<file path="config.mk">
export PLATFORM = ihp-sg13g2
export DESIGN_NAME = alu_mult_seq
export DESIGN_NICKNAME = d
export VERILOG_FILES = /design/src/rtl/alu_mult_seq.sv
export SDC_FILE = /design/constraint.sdc
export NUM_CORES = 1
export LEC_CHECK = 0
export ABC_AREA = 1
export BUFFER_PORTS_ARGS = -buffer_cell sg13g2_buf_2
export CAP_MARGIN = 20
export CORE_MARGIN = 20
export CORE_UTILIZATION = 50
export CTS_BUF_LIST = sg13g2_buf_16
export CTS_CLUSTER_DIAMETER = 200
export CTS_CLUSTER_SIZE = 7
export DETAILED_ROUTE_END_ITERATION = 7
export PLACE_DENSITY = 0.78
export SYNTH_ARGS = -nofsm -noshare
export SYNTH_HDL_FRONTEND = slang
export SYNTH_SLANG_ARGS = --single-unit
</file>
<file path="constraint.sdc">
create_clock -name clk -period 2.4 [get_ports clk]
set_input_delay 0.48 -clock clk [delete_from_list [all_inputs] [get_ports clk]]
set_output_delay 0.48 -clock clk [all_outputs]
set_load 0.03 [all_outputs]
</file>
<file path="src/rtl/alu_mult_seq.sv">
// alu_mult_seq: sequential unsigned shift-add multiplier, one partial-product step per clock
module alu_mult_seq #(
    parameter int WIDTH = 32
) (
    input  logic                 clk,
    input  logic                 rst_n,
    input  logic                 start,
    input  logic [WIDTH-1:0]     a,
    input  logic [WIDTH-1:0]     b,
    output logic                 busy,
    output logic                 done,
    output logic [2*WIDTH-1:0]   product,
    output logic [WIDTH-1:0]     result_lo,
    output logic                 ovf
);
    localparam int CW = $clog2(WIDTH + 1);
    typedef enum logic [1:0] {IDLE = 2'd0, RUN = 2'd1, DONE = 2'd2} state_t;
    state_t           state, state_nx;
    logic [WIDTH-1:0] mcand;
    logic [2*WIDTH-1:0] acc;
    logic [CW-1:0]    count;
    logic [WIDTH:0]   sum;
    logic             last;
    assign last = count == CW'(WIDTH - 1);
    assign sum = {1'b0, acc[2*WIDTH-1:WIDTH]} + {1'b0, acc[0] ? mcand : {WIDTH{1'b0}}};
    assign busy = state == RUN;
    assign done = state == DONE;
    assign product = acc;
    assign result_lo = acc[WIDTH-1:0];
    assign ovf = |acc[2*WIDTH-1:WIDTH];
    // next state: IDLE waits for start, RUN counts WIDTH steps, DONE lasts one cycle
    always_comb begin
        state_nx = IDLE;
        state_nx = (state == IDLE) ? (start ? RUN : IDLE) :
                   (state == RUN)  ? (last ? DONE : RUN) : IDLE;
    end
    // state register; reset wins over any pending start
    always_ff @(posedge clk) begin
        if (!rst_n) state <= IDLE;
        else        state <= state_nx;
    end
    // datapath: load operands on accept, then add-and-shift keeping the carry in the MSB
    always_ff @(posedge clk) begin
        if (!rst_n) begin
            mcand <= '0;
            acc   <= '0;
            count <= '0;
        end else if (state == IDLE && start) begin
            mcand <= a;
            acc   <= {{WIDTH{1'b0}}, b};
            count <= '0;
        end else if (state == RUN) begin
            acc   <= {sum, acc[WIDTH-1:1]};
            count <= count + CW'(1);
        end
    end
endmodule

</file>
==> results_dict.tcl, run 1 <==
set metrics [dict create \
    slew_headroom_pct 83.2 \
    power.total_mw 4.65 \
    synth_compound_gate_area_share_pct 19.4 \
    final_cell_count_no_fill 1157 \
    antenna-diode-count 0 \
    insertion_delay_ps 220 \
    cp-endpoint "product[37]$_SDFFE_PP0P_" \
    grt-busiest-layer "Metal2" \
    outcome "finished, violations left" \
    clkSinkCount 104 \
    max_stage_delay_ps 210 \
    yosys-top-cells-area "dfrbpq_1 (46%), a21oi_1 (8.4%), o21ai_1 (6.6%)" \
    first_global_vias 6315 \
    cap_violations 0 \
    reg2reg_slack_ps -350 \
    gr-usage-metal4_pct 0.771 \
    seq_area_frac_synth_pct 46.0 \
    timing.rr.end "product[37]$_SDFFE_PP0P_" \
    via_per_inst 5.30 \
    fp.dieArea_um2 35700 \
    crit_required_ps 2490 \
    metal3_usage_pct 15.8 \
    p_comb_share_pct 12.4 \
    violations "max-fanout violations, negative setup slack" \
    cts_max_level 4 \
    synth_comb_area_leader "simple AND/OR/NAND/NOR gates" \
    pwr-share-clk_pct 33.0 \
    wirelength_mm 25.6 \
    yosys_register_bits 104 \
    ios 166 \
    synth-simple-area-share_pct 20.5 \
    via_count 6134 \
    critical_path.startpoint "product[0]$_SDFFE_PN0P_" \
    num-nets-final 1218 \
    arrival_ps 2840 \
    min_period_ps 2750 \
    cts_tree "built" \
    tightest_slew_ps 420 \
    synth_xor_area_share_pct 3.41 \
    drtPass1Iterations 5 \
    p_int_mw 3.72 \
    core_um2 21300 \
    synth_top_area_cell "dfrbpq_1" \
    synthMuxAreaShare_pct 0 \
    synth_flop_cell "dfrbpq_1" \
    yosysWarnings 1 \
    slowest_stage "dfrbpq_2" \
    ant_nets 0 \
    ir_worst_vdd_mv 4.57 \
    timing.hold.ws_ps 304 \
    clock.fmax_mhz 363 \
    power_density_nw_per_um2 315 \
    grt_usage_pct 9.66 \
    rsz0062_at_grt "true" \
    swShare_pct 20.1 \
    antenna_found_initial 0 \
    crit_type "register to register" \
    rows 38 \
    wl_per_cell_um 22.1 \
    dp_cells 1076 \
    synth_cells 771 \
    grtUsagemetal2_pct 22.9 \
    avgSynthCellArea_um2 14.4 \
    yosysMostFrequentCell "dfrbpq_1" \
    yosys-top-cells-count "dfrbpq_1 (104), a21oi_1 (102), inv_1 (88), o21ai_1 (80), nor2_1 (69)" \
    grt_max_degree 17 \
    rr_worst_depth 33 \
    yosysTopAreaCellShare_pct 46.0 \
    io_buffers 165 \
    yosys.cell_types.count 30 \
    switchingPower_mw 0.934 \
    taps 0 \
    gr-total-overflow 0 \
    syn2layout_area_growth_pct 33.3 \
    postCtsHoldBufs 0 \
    drtIter0Drc 391 \
    clk_pin_slew_worst_paths_ps 30 \
    fp.dieH_um 189 \
    start_util_pct 52.0 \
    drv_fanout 1 \
    fin_ws_ps -351 \
    drive_above_1_share_pct 21.2 \
    rr_startpoint "product[0]$_SDFFE_PN0P_" \
    setup_viol 10 \
    drc 0 \
    crit_path_end_kind "register" \
    fin_crit_sh_pct 115 \
    dp_hpwl_mm 19.3 \
    hp-class "register to register" \
    die_w_um 189 \
    grt_pass1_wl_mm 40.2 \
    start_kind "register" \
    netlist_area_um2 11100 \
    pre_cts_slack_ps -93.6 \
    seqPwrFrac_pct 54.6 \
    path_max_fanout 6 \
    p_leak_nw 492 \
    critical_path.most_common_cell "buf_1" \
    fin_worst_skew_ps 6.50 \
    cts_buffers 17 \
    place.gp.congestion 0.604 \
    clockRootBuffer "buf_16" \
    slew_violations 0 \
    hold_viol_final 0 \
    clock_path_buffers 2 \
]
==> per-stage QoR <==
step                util, %  area [um^2]  TNS, ps
CTS                    69.1        14700     -479
finish                 69.3        14800    -2020
global placement       63.1        13500    -25.9
detailed placement     63.1        13500     -331
global route           69.3        14800    -5030
floorplan                 -        11800     -277
==> worst min path at each step <==
stage | start | to | slack (ps) | cells past startpoint
global route | mcand[12]$_SDFFE_PN0P_ | mcand[12]$_SDFFE_PN0P_ | 330 | 2
finish | mcand[30]$_SDFFE_PN0P_ | mcand[30]$_SDFFE_PN0P_ | 300 | 2
floorplan | count[5]$_SDFFE_PP0P_ | count[5]$_SDFFE_PP0P_ | 280 | 2
CTS | mcand[16]$_SDFFE_PN0P_ | mcand[16]$_SDFFE_PN0P_ | 310 | 2
global placement | count[5]$_SDFFE_PP0P_ | count[5]$_SDFFE_PP0P_ | 290 | 2
detailed placement | mcand[16]$_SDFFE_PN0P_ | mcand[16]$_SDFFE_PN0P_ | 300 | 2
==> state kept, by name, indices dropped and copies added (netlist names) <==
register,cells
product,64
mcand,32
count,6
state,2
==> power groups by stage <==
stage                     Sequential [mW]  Combinational (mW)  Clock [mW]
final                                2.54               0.577        1.54
after CTS                            2.54               0.569        1.56
after floorplan                      2.60               0.331           0
after detailed placement             2.56               0.565           0
after global placement               2.55               0.555           0
after global routing                 2.55               0.631        1.62
==> kinds of logic (layout without fill, tap and decap cells) <==
logic type                after synthesis  in the layout
AOI/OAI and AO/OA                     217            217
xor gates and xnor gates               26             26
buffers and inverters                 161            444
DFF                                   104            104
other                                   1            104
and+or+nand+nor                       262            262
==> placed cells by master, fill, tap and decap left out, types with 7 or more instances in the layout <==
cell	instances
nor3_1	34
dfrbpq_1	103
tiehi	104
nor2_1	69
a221oi_1	31
buf_2	176
buf_1	152
nand2_2	42
nor2b_1	44
nand3_1	20
nand4_1	7
nand2_1	19
a21oi_1	101
xnor2_1	15
xor2_1	11
buf_16	17
inv_1	95
o21ai_1	80
nand2b_1	15
==> repair_timing <==
item                                    4_1_cts  5_1_grt
setup buffers                                61       11
gates cloned                                  0        0
gates resized for setup                       6       20
endpoints found under the setup margin        5       14
pin swaps                                     3        8
==> per-layer routing <==
layer / wire length [um] / vias up
Metal1: - / 3301
Metal2: 12800 / 2666
Metal3: 11700 / 163
Metal4: 1040 / 4
Metal5: 28 / -
==> layout make-up <==
| class | count | area, um^2 |
|---|---|---|
| Clock buffer | 17 | 771 |
| Clock inverter | 8 | 43.5 |
| Fill cell | 1076 | 6540 |
| Inverter | 89 | 488 |
| Multi-Input combinational cell | 505 | 4870 |
| Sequential cell | 104 | 5100 |
| Tie cell | 104 | 755 |
| Timing Repair Buffer | 330 | 2740 |
==> worst max-delay path, delay by kind of cell (launching register included) <==
kind / cells / cell delay, ps
buffers and inverters: 24 / 1710
DFF: 1 / 210
AOI/OAI and AO/OA: 1 / 60
and+or+nand+nor: 8 / 640
Note: power is estimated with default switching activity, not from simulation.
==> run 2: changes to the inputs <==
--- a/config.mk
+++ b/config.mk
@@ -10,7 +10,6 @@
 export CAP_MARGIN = 20
 export CORE_MARGIN = 20
 export CORE_UTILIZATION = 50
-export CTS_BUF_LIST = sg13g2_buf_16
 export CTS_CLUSTER_DIAMETER = 200
 export CTS_CLUSTER_SIZE = 7
 export DETAILED_ROUTE_END_ITERATION = 7
==> run 2 against run 1 <==
The flow still finishes with violations (max-fanout violations, negative setup slack). Die area unchanged. Cell count hardly changed. Clock skew fell by 0.54 ps. Routed wire length shrank 0.75%. Cell area barely moved. Worst hold slack better by 1.0 ps. Register-to-register slack gained 20 ps. Flip-flop and latch count did not move. Setup slack improved by 17 ps. Clock-buffer cell count unchanged. Via count is 0.60% higher. Fmax increased by 0.62%.
==> results_dict.tcl, run 2 (same netlist as run 1, synthesis figures left out) <==
set metrics [dict create \
    outcome "finished, violations left" \
    violations "max-fanout violations, negative setup slack" \
    crit_type "register to register" \
    grt_pass1_wl_mm 40.1 \
    final_common_cell "buf_2" \
    largest_reg_flops 64 \
    drtPass1Iterations 5 \
    ir_worst_vdd_mv 4.90 \
    reg2reg_slack_ps -330 \
    wirelength_mm 25.4 \
    slowest_stage "dfrbpq_2" \
    die_w_um 189 \
    critical_path.most_common_cell "buf_1" \
    drive_above_1_share_pct 21.0 \
    hold_viol_final 0 \
    fin_area_um2 14800 \
    cts_tree "built" \
    fillers 1078 \
    slew_headroom_pct 83.3 \
    first_global_vias 6304 \
    via_per_inst 5.33 \
    clock.fmax_mhz 366 \
    pre_cts_slack_ps -93.6 \
    fp.dieArea_um2 35700 \
    rows 38 \
    ios 166 \
    rr_worst_depth 34 \
    hp-class "register to register" \
    setup_viol 10 \
    insertion_delay_ps 300 \
    min_delay_worst_endpoint "mcand[30]$_SDFFE_PN0P_" \
    rsz0062_at_grt "true" \
    postCtsHoldBufs 0 \
    clk_pin_slew_worst_paths_ps 30 \
    via_count 6171 \
    dp_hpwl_mm 19.3 \
    clockRootBuffer "buf_8" \
    place.gp.congestion 0.604 \
    dp_cells 1076 \
    gr-total-overflow 0 \
    drc 0 \
    fin_crit_sh_pct 114 \
    fp.dieH_um 189 \
    fin_worst_skew_ps 5.95 \
    crit_required_ps 2580 \
    num-nets-final 1219 \
    grt_max_degree 17 \
    min_period_ps 2730 \
    taps 0 \
    final_cell_count_no_fill 1158 \
    fin_ws_ps -335 \
    power_density_nw_per_um2 314 \
    cts_buffers 17 \
    crit_path_end_kind "register" \
    cap_violations 0 \
    arrival_ps 2910 \
    path_max_fanout 6 \
    wl_per_cell_um 21.9 \
    clock_path_buffers 2 \
    grt_usage_pct 9.64 \
    antenna_found_initial 0 \
    ff_latch_area_um2 5100 \
    antenna-diode-count 0 \
    drv_fanout 1 \
    drtIter0Drc 410 \
    slew_violations 0 \
    io_buffers 165 \
    start_util_pct 52.0 \
    utilization_pct 69.3 \
    start_kind "register" \
    ant_nets 0 \
    rr_startpoint "product[0]$_SDFFE_PN0P_" \
    max_stage_delay_ps 230 \
    min_path_cells 2 \
    tightest_slew_ps 418 \
    multi_input_area_um2 4860 \
    core_um2 21300 \
    timing.rr.end "product[37]$_SDFFE_PP0P_" \
    cts_max_level 4 \
    place_area_um2 13500 \
    hp-start "mcand[30]$_SDFFE_PN0P_" \
    clkSinkCount 104 \
    p_leak_nw 492 \
    final_cell_mix "buf_2 (174), buf_1 (154), tiehi (104)" \
    syn2layout_area_growth_pct 33.2 \
]
## run 2: stage by stage
stage | power [mW] | hold WS [ps] | setup TNS, ps
2_1_floorplan | 2.93 | 276 | -277
3_3_place_gp | 3.11 | 291 | -25.9
3_5_place_dp | 3.12 | 301 | -331
4_1_cts | 4.65 | 310 | -500
5_1_grt | 4.78 | 329 | -4750
6_report | 4.63 | 305 | -1900
## run 2: worst max path at each step
stage / from / end / slack, ps / cells after the start
6_report: product[0]$_SDFFE_PN0P_ / product[37]$_SDFFE_PP0P_ / -330 / 34
5_1_grt: product[0]$_SDFFE_PN0P_ / product[61]$_SDFFE_PP0P_ / -550 / 33
4_1_cts: product[0]$_SDFFE_PN0P_ / product[61]$_SDFFE_PP0P_ / -80 / 32
3_5_place_dp: product[0]$_SDFFE_PN0P_ / product[61]$_SDFFE_PP0P_ / -90 / 32
3_3_place_gp: product[0]$_SDFFE_PN0P_ / product[61]$_SDFFE_PP0P_ / -20 / 31
2_1_floorplan: product[0]$_SDFFE_PN0P_ / product[61]$_SDFFE_PP0P_ / -120 / 33
## run 2: worst max-delay path: cells and delay by family, from the launching register on
family / cells / cell delay, ps
buffers and inverters: 23 / 1640
AO/OA/AOI/OAI: 2 / 110
AND/OR/NAND/NOR: 9 / 670
flip-flops: 1 / 230
## run 2: final cells by class
cell class | count | share of cell area (%)
inverters | 89 | 3.31
clock inverters | 8 | 0.295
clock buffers | 17 | 5.08
repair buffers | 331 | 18.7
multi-input cells | 505 | 33.0
tie cells | 104 | 5.12
flip-flops and latches | 104 | 34.5
## run 2: timing repair
item | CTS | global route
pin swaps | 3 | 7
setup endpoints to repair | 5 | 14
gates resized for setup | 6 | 19
setup buffers | 61 | 10
endpoints found under the hold margin | 0 | 0
## run 2: layer usage
metal,vias to the layer above,wire length [um],share of wire (%),global-route usage [%]
Metal4,4,1190,4.7,0.510
Metal5,-,33,0.13,0
Metal1,3303,-,-,-
Metal3,194,11600,46,15.9
Metal2,2670,12500,49,23.0
## run 2: power by group
part / switching [mW] / internal, mW
registers: 0.0539 / 2.48
clock network: 0.504 / 1.01
logic: 0.375 / 0.202
==> run 3: changes to the inputs <==
--- a/config.mk
+++ b/config.mk
@@ -8,12 +8,12 @@
 export ABC_AREA = 1
 export BUFFER_PORTS_ARGS = -buffer_cell sg13g2_buf_2
 export CAP_MARGIN = 20
-export CORE_MARGIN = 20
 export CORE_UTILIZATION = 50
 export CTS_CLUSTER_DIAMETER = 200
 export CTS_CLUSTER_SIZE = 7
 export DETAILED_ROUTE_END_ITERATION = 7
 export PLACE_DENSITY = 0.78
+export SLEW_MARGIN = 20
 export SYNTH_ARGS = -nofsm -noshare
 export SYNTH_HDL_FRONTEND = slang
 export SYNTH_SLANG_ARGS = --single-unit
==> run 3 against run 2 <==
The flow still finishes with violations (max-fanout violations, negative setup slack). Routed wire length rose by 5.6%. Non-clock buffer count rose by 30. Cell count increased by 2.6%. Core utilization shrank 0.86 points. Clock power hardly changed. Highest routed layer unchanged.
==> results_dict.tcl, run 3 (same netlist as run 1, synthesis figures left out) <==
set metrics [dict create \
    num-nets-final 1249 \
    io_buffers 165 \
    violations "max-fanout violations, negative setup slack" \
    cap_violations 0 \
    fp.dieArea_um2 33800 \
    postCtsHoldBufs 0 \
    swShare_pct 20.5 \
    ios 166 \
    antenna_found_initial 0 \
    p_comb_share_pct 12.6 \
    hp-start "count[5]$_SDFFE_PP0P_" \
    crit_path_end_kind "register" \
    fin_ws_ps -317 \
    taps 0 \
    final_common_cell "buf_1" \
    core_um2 21900 \
    rr_worst_depth 33 \
    fillers 1084 \
    drtPass1Iterations 5 \
    ant_nets 0 \
    rows 39 \
    critical_path.startpoint "product[0]$_SDFFE_PN0P_" \
    dr.max_layer_used "Metal5" \
    slew_violations 0 \
    tightest_slew_ps 324 \
    wirelength_mm 26.8 \
    path_max_fanout 7 \
    wl_metal4_mm 2.23 \
    p_int_mw 3.69 \
    ir_worst_vdd_mv 9.52 \
    dp_cells 1077 \
    grt_pass1_wl_mm 43.3 \
    fin_crit_sh_pct 113 \
    hold_viol_final 0 \
    metal2Wirelength_mm 13.0 \
    clockRootBuffer "buf_8" \
    reg2reg_slack_ps -320 \
    via_count 6471 \
    drc 0 \
    dp_hpwl_mm 18.8 \
    arrival_ps 2900 \
    place_area_um2 13500 \
    rsz0062_at_grt "true" \
    wl_metal3_mm 11.6 \
    cts_buffers 17 \
    power_density_nw_per_um2 311 \
    critical_path.most_common_cell "nand2_2" \
    grt_max_degree 17 \
    timing.rr.end "product[61]$_SDFFE_PP0P_" \
    drive_above_1_share_pct 20.6 \
    cts_max_level 4 \
    setup_viol 11 \
    grt_usage_pct 11.1 \
    min_path_cells 2 \
    die_w_um 184 \
    pwr-share-clk_pct 32.8 \
    timing.hold.ws_ps 302 \
    gr-total-overflow 0 \
    wl_per_cell_um 22.6 \
    slew_headroom_pct 87.1 \
    fp.dieH_um 184 \
    seqPwrFrac_pct 54.6 \
    start_kind "register" \
    min_period_ps 2720 \
    pre_cts_slack_ps -121 \
    final_cell_count_no_fill 1188 \
    start_util_pct 50.7 \
    hp-class "register to register" \
    cts_tree "built" \
    fin_area_um2 15000 \
    p_leak_nw 524 \
    path_delay_family "simple AND/OR/NAND/NOR gates" \
    final_cell_mix "buf_1 (186), buf_2 (174), tiehi (104)" \
    rr_startpoint "product[0]$_SDFFE_PN0P_" \
    fin_worst_skew_ps 10.6 \
    max_stage_delay_ps 220 \
    antenna-diode-count 0 \
    via_per_inst 5.45 \
    clock.fmax_mhz 368 \
    critPathBufInv 1 \
    insertion_delay_ps 300 \
    crit_required_ps 2580 \
    clkSinkCount 104 \
    place.gp.congestion 0.586 \
    first_global_vias 6814 \
    drv_fanout 1 \
    crit_type "register to register" \
    largest_reg_flops 64 \
    clock_path_buffers 2 \
    switchingPower_mw 0.951 \
    clk_pin_slew_worst_paths_ps 30 \
    slowest_stage "dfrbpq_2" \
    min_delay_worst_endpoint "count[5]$_SDFFE_PP0P_" \
    drtIter0Drc 322 \
    outcome "finished, violations left" \
    syn2layout_area_growth_pct 35.0 \
]
## run 3: cell count changes in the layout (fill, tap and decap cells not counted), sizes merged
cell,before,now
buf,348,378
## run 3: layer usage
layer	vias to the layer above	GRT usage, %
Metal4	2	2.41
Metal2	2806	26.9
Metal1	3363	-
Metal3	300	16.7
Metal5	-	0
## run 3: power groups by stage
stage               registers, mW  logic (mW)  clock network (mW)
global route                 2.55       0.641                1.62
detailed placement           2.56       0.563                   0
finish                       2.54       0.584                1.52
global placement             2.55       0.557                   0
floorplan                    2.60       0.331                   0
CTS                          2.54       0.569                1.54
## run 3: cell type report
cell class | count | area, um^2 | share of cell area [%]
tie cells | 104 | 755 | 5.05
multi-input cells | 505 | 4880 | 32.6
flip-flops and latches | 104 | 5100 | 34.1
clock buffers | 17 | 749 | 5.01
clock inverters | 8 | 43.5 | 0.291
inverters | 89 | 488 | 3.26
repair buffers | 361 | 2940 | 19.7
## run 3: repair_timing
item | in CTS | in global routing
gates cloned | 0 | 0
pin swaps | 1 | 8
gates resized for setup | 6 | 19
setup buffers | 120 | 28
endpoints found under the setup margin | 7 | 17
## run 3: tightest hold or removal path: cells and delay by family, from the launching register on
| kind | cells | cell delay (ps) |
|---|---|---|
| DFF | 1 | 170 |
| and+or+nand+nor | 1 | 40 |
| AOI/OAI and AO/OA | 1 | 50 |
## run 3: how the worst max path moves through the flow
| stage | endpoint | slack [ps] | depth (start not counted) |
|---|---|---|---|
| final | product[61]$_SDFFE_PP0P_ | -320 | 33 |
| after floorplan | product[61]$_SDFFE_PP0P_ | -120 | 33 |
| after detailed placement | product[61]$_SDFFE_PP0P_ | -120 | 32 |
| after CTS | product[61]$_SDFFE_PP0P_ | -110 | 32 |
| after global placement | product[61]$_SDFFE_PP0P_ | -10 | 32 |
| after global routing | product[63]$_SDFFE_PP0P_ | -470 | 33 |
## run 3: stage by stage
stage / power (mW) / util [%] / setup TNS [ps]
floorplan: 2.93 / - / -277
global placement: 3.11 / 61.5 / -13.9
detailed placement: 3.12 / 61.5 / -455
CTS: 4.65 / 69.3 / -535
global route: 4.81 / 68.4 / -4110
finish: 4.64 / 68.4 / -2430
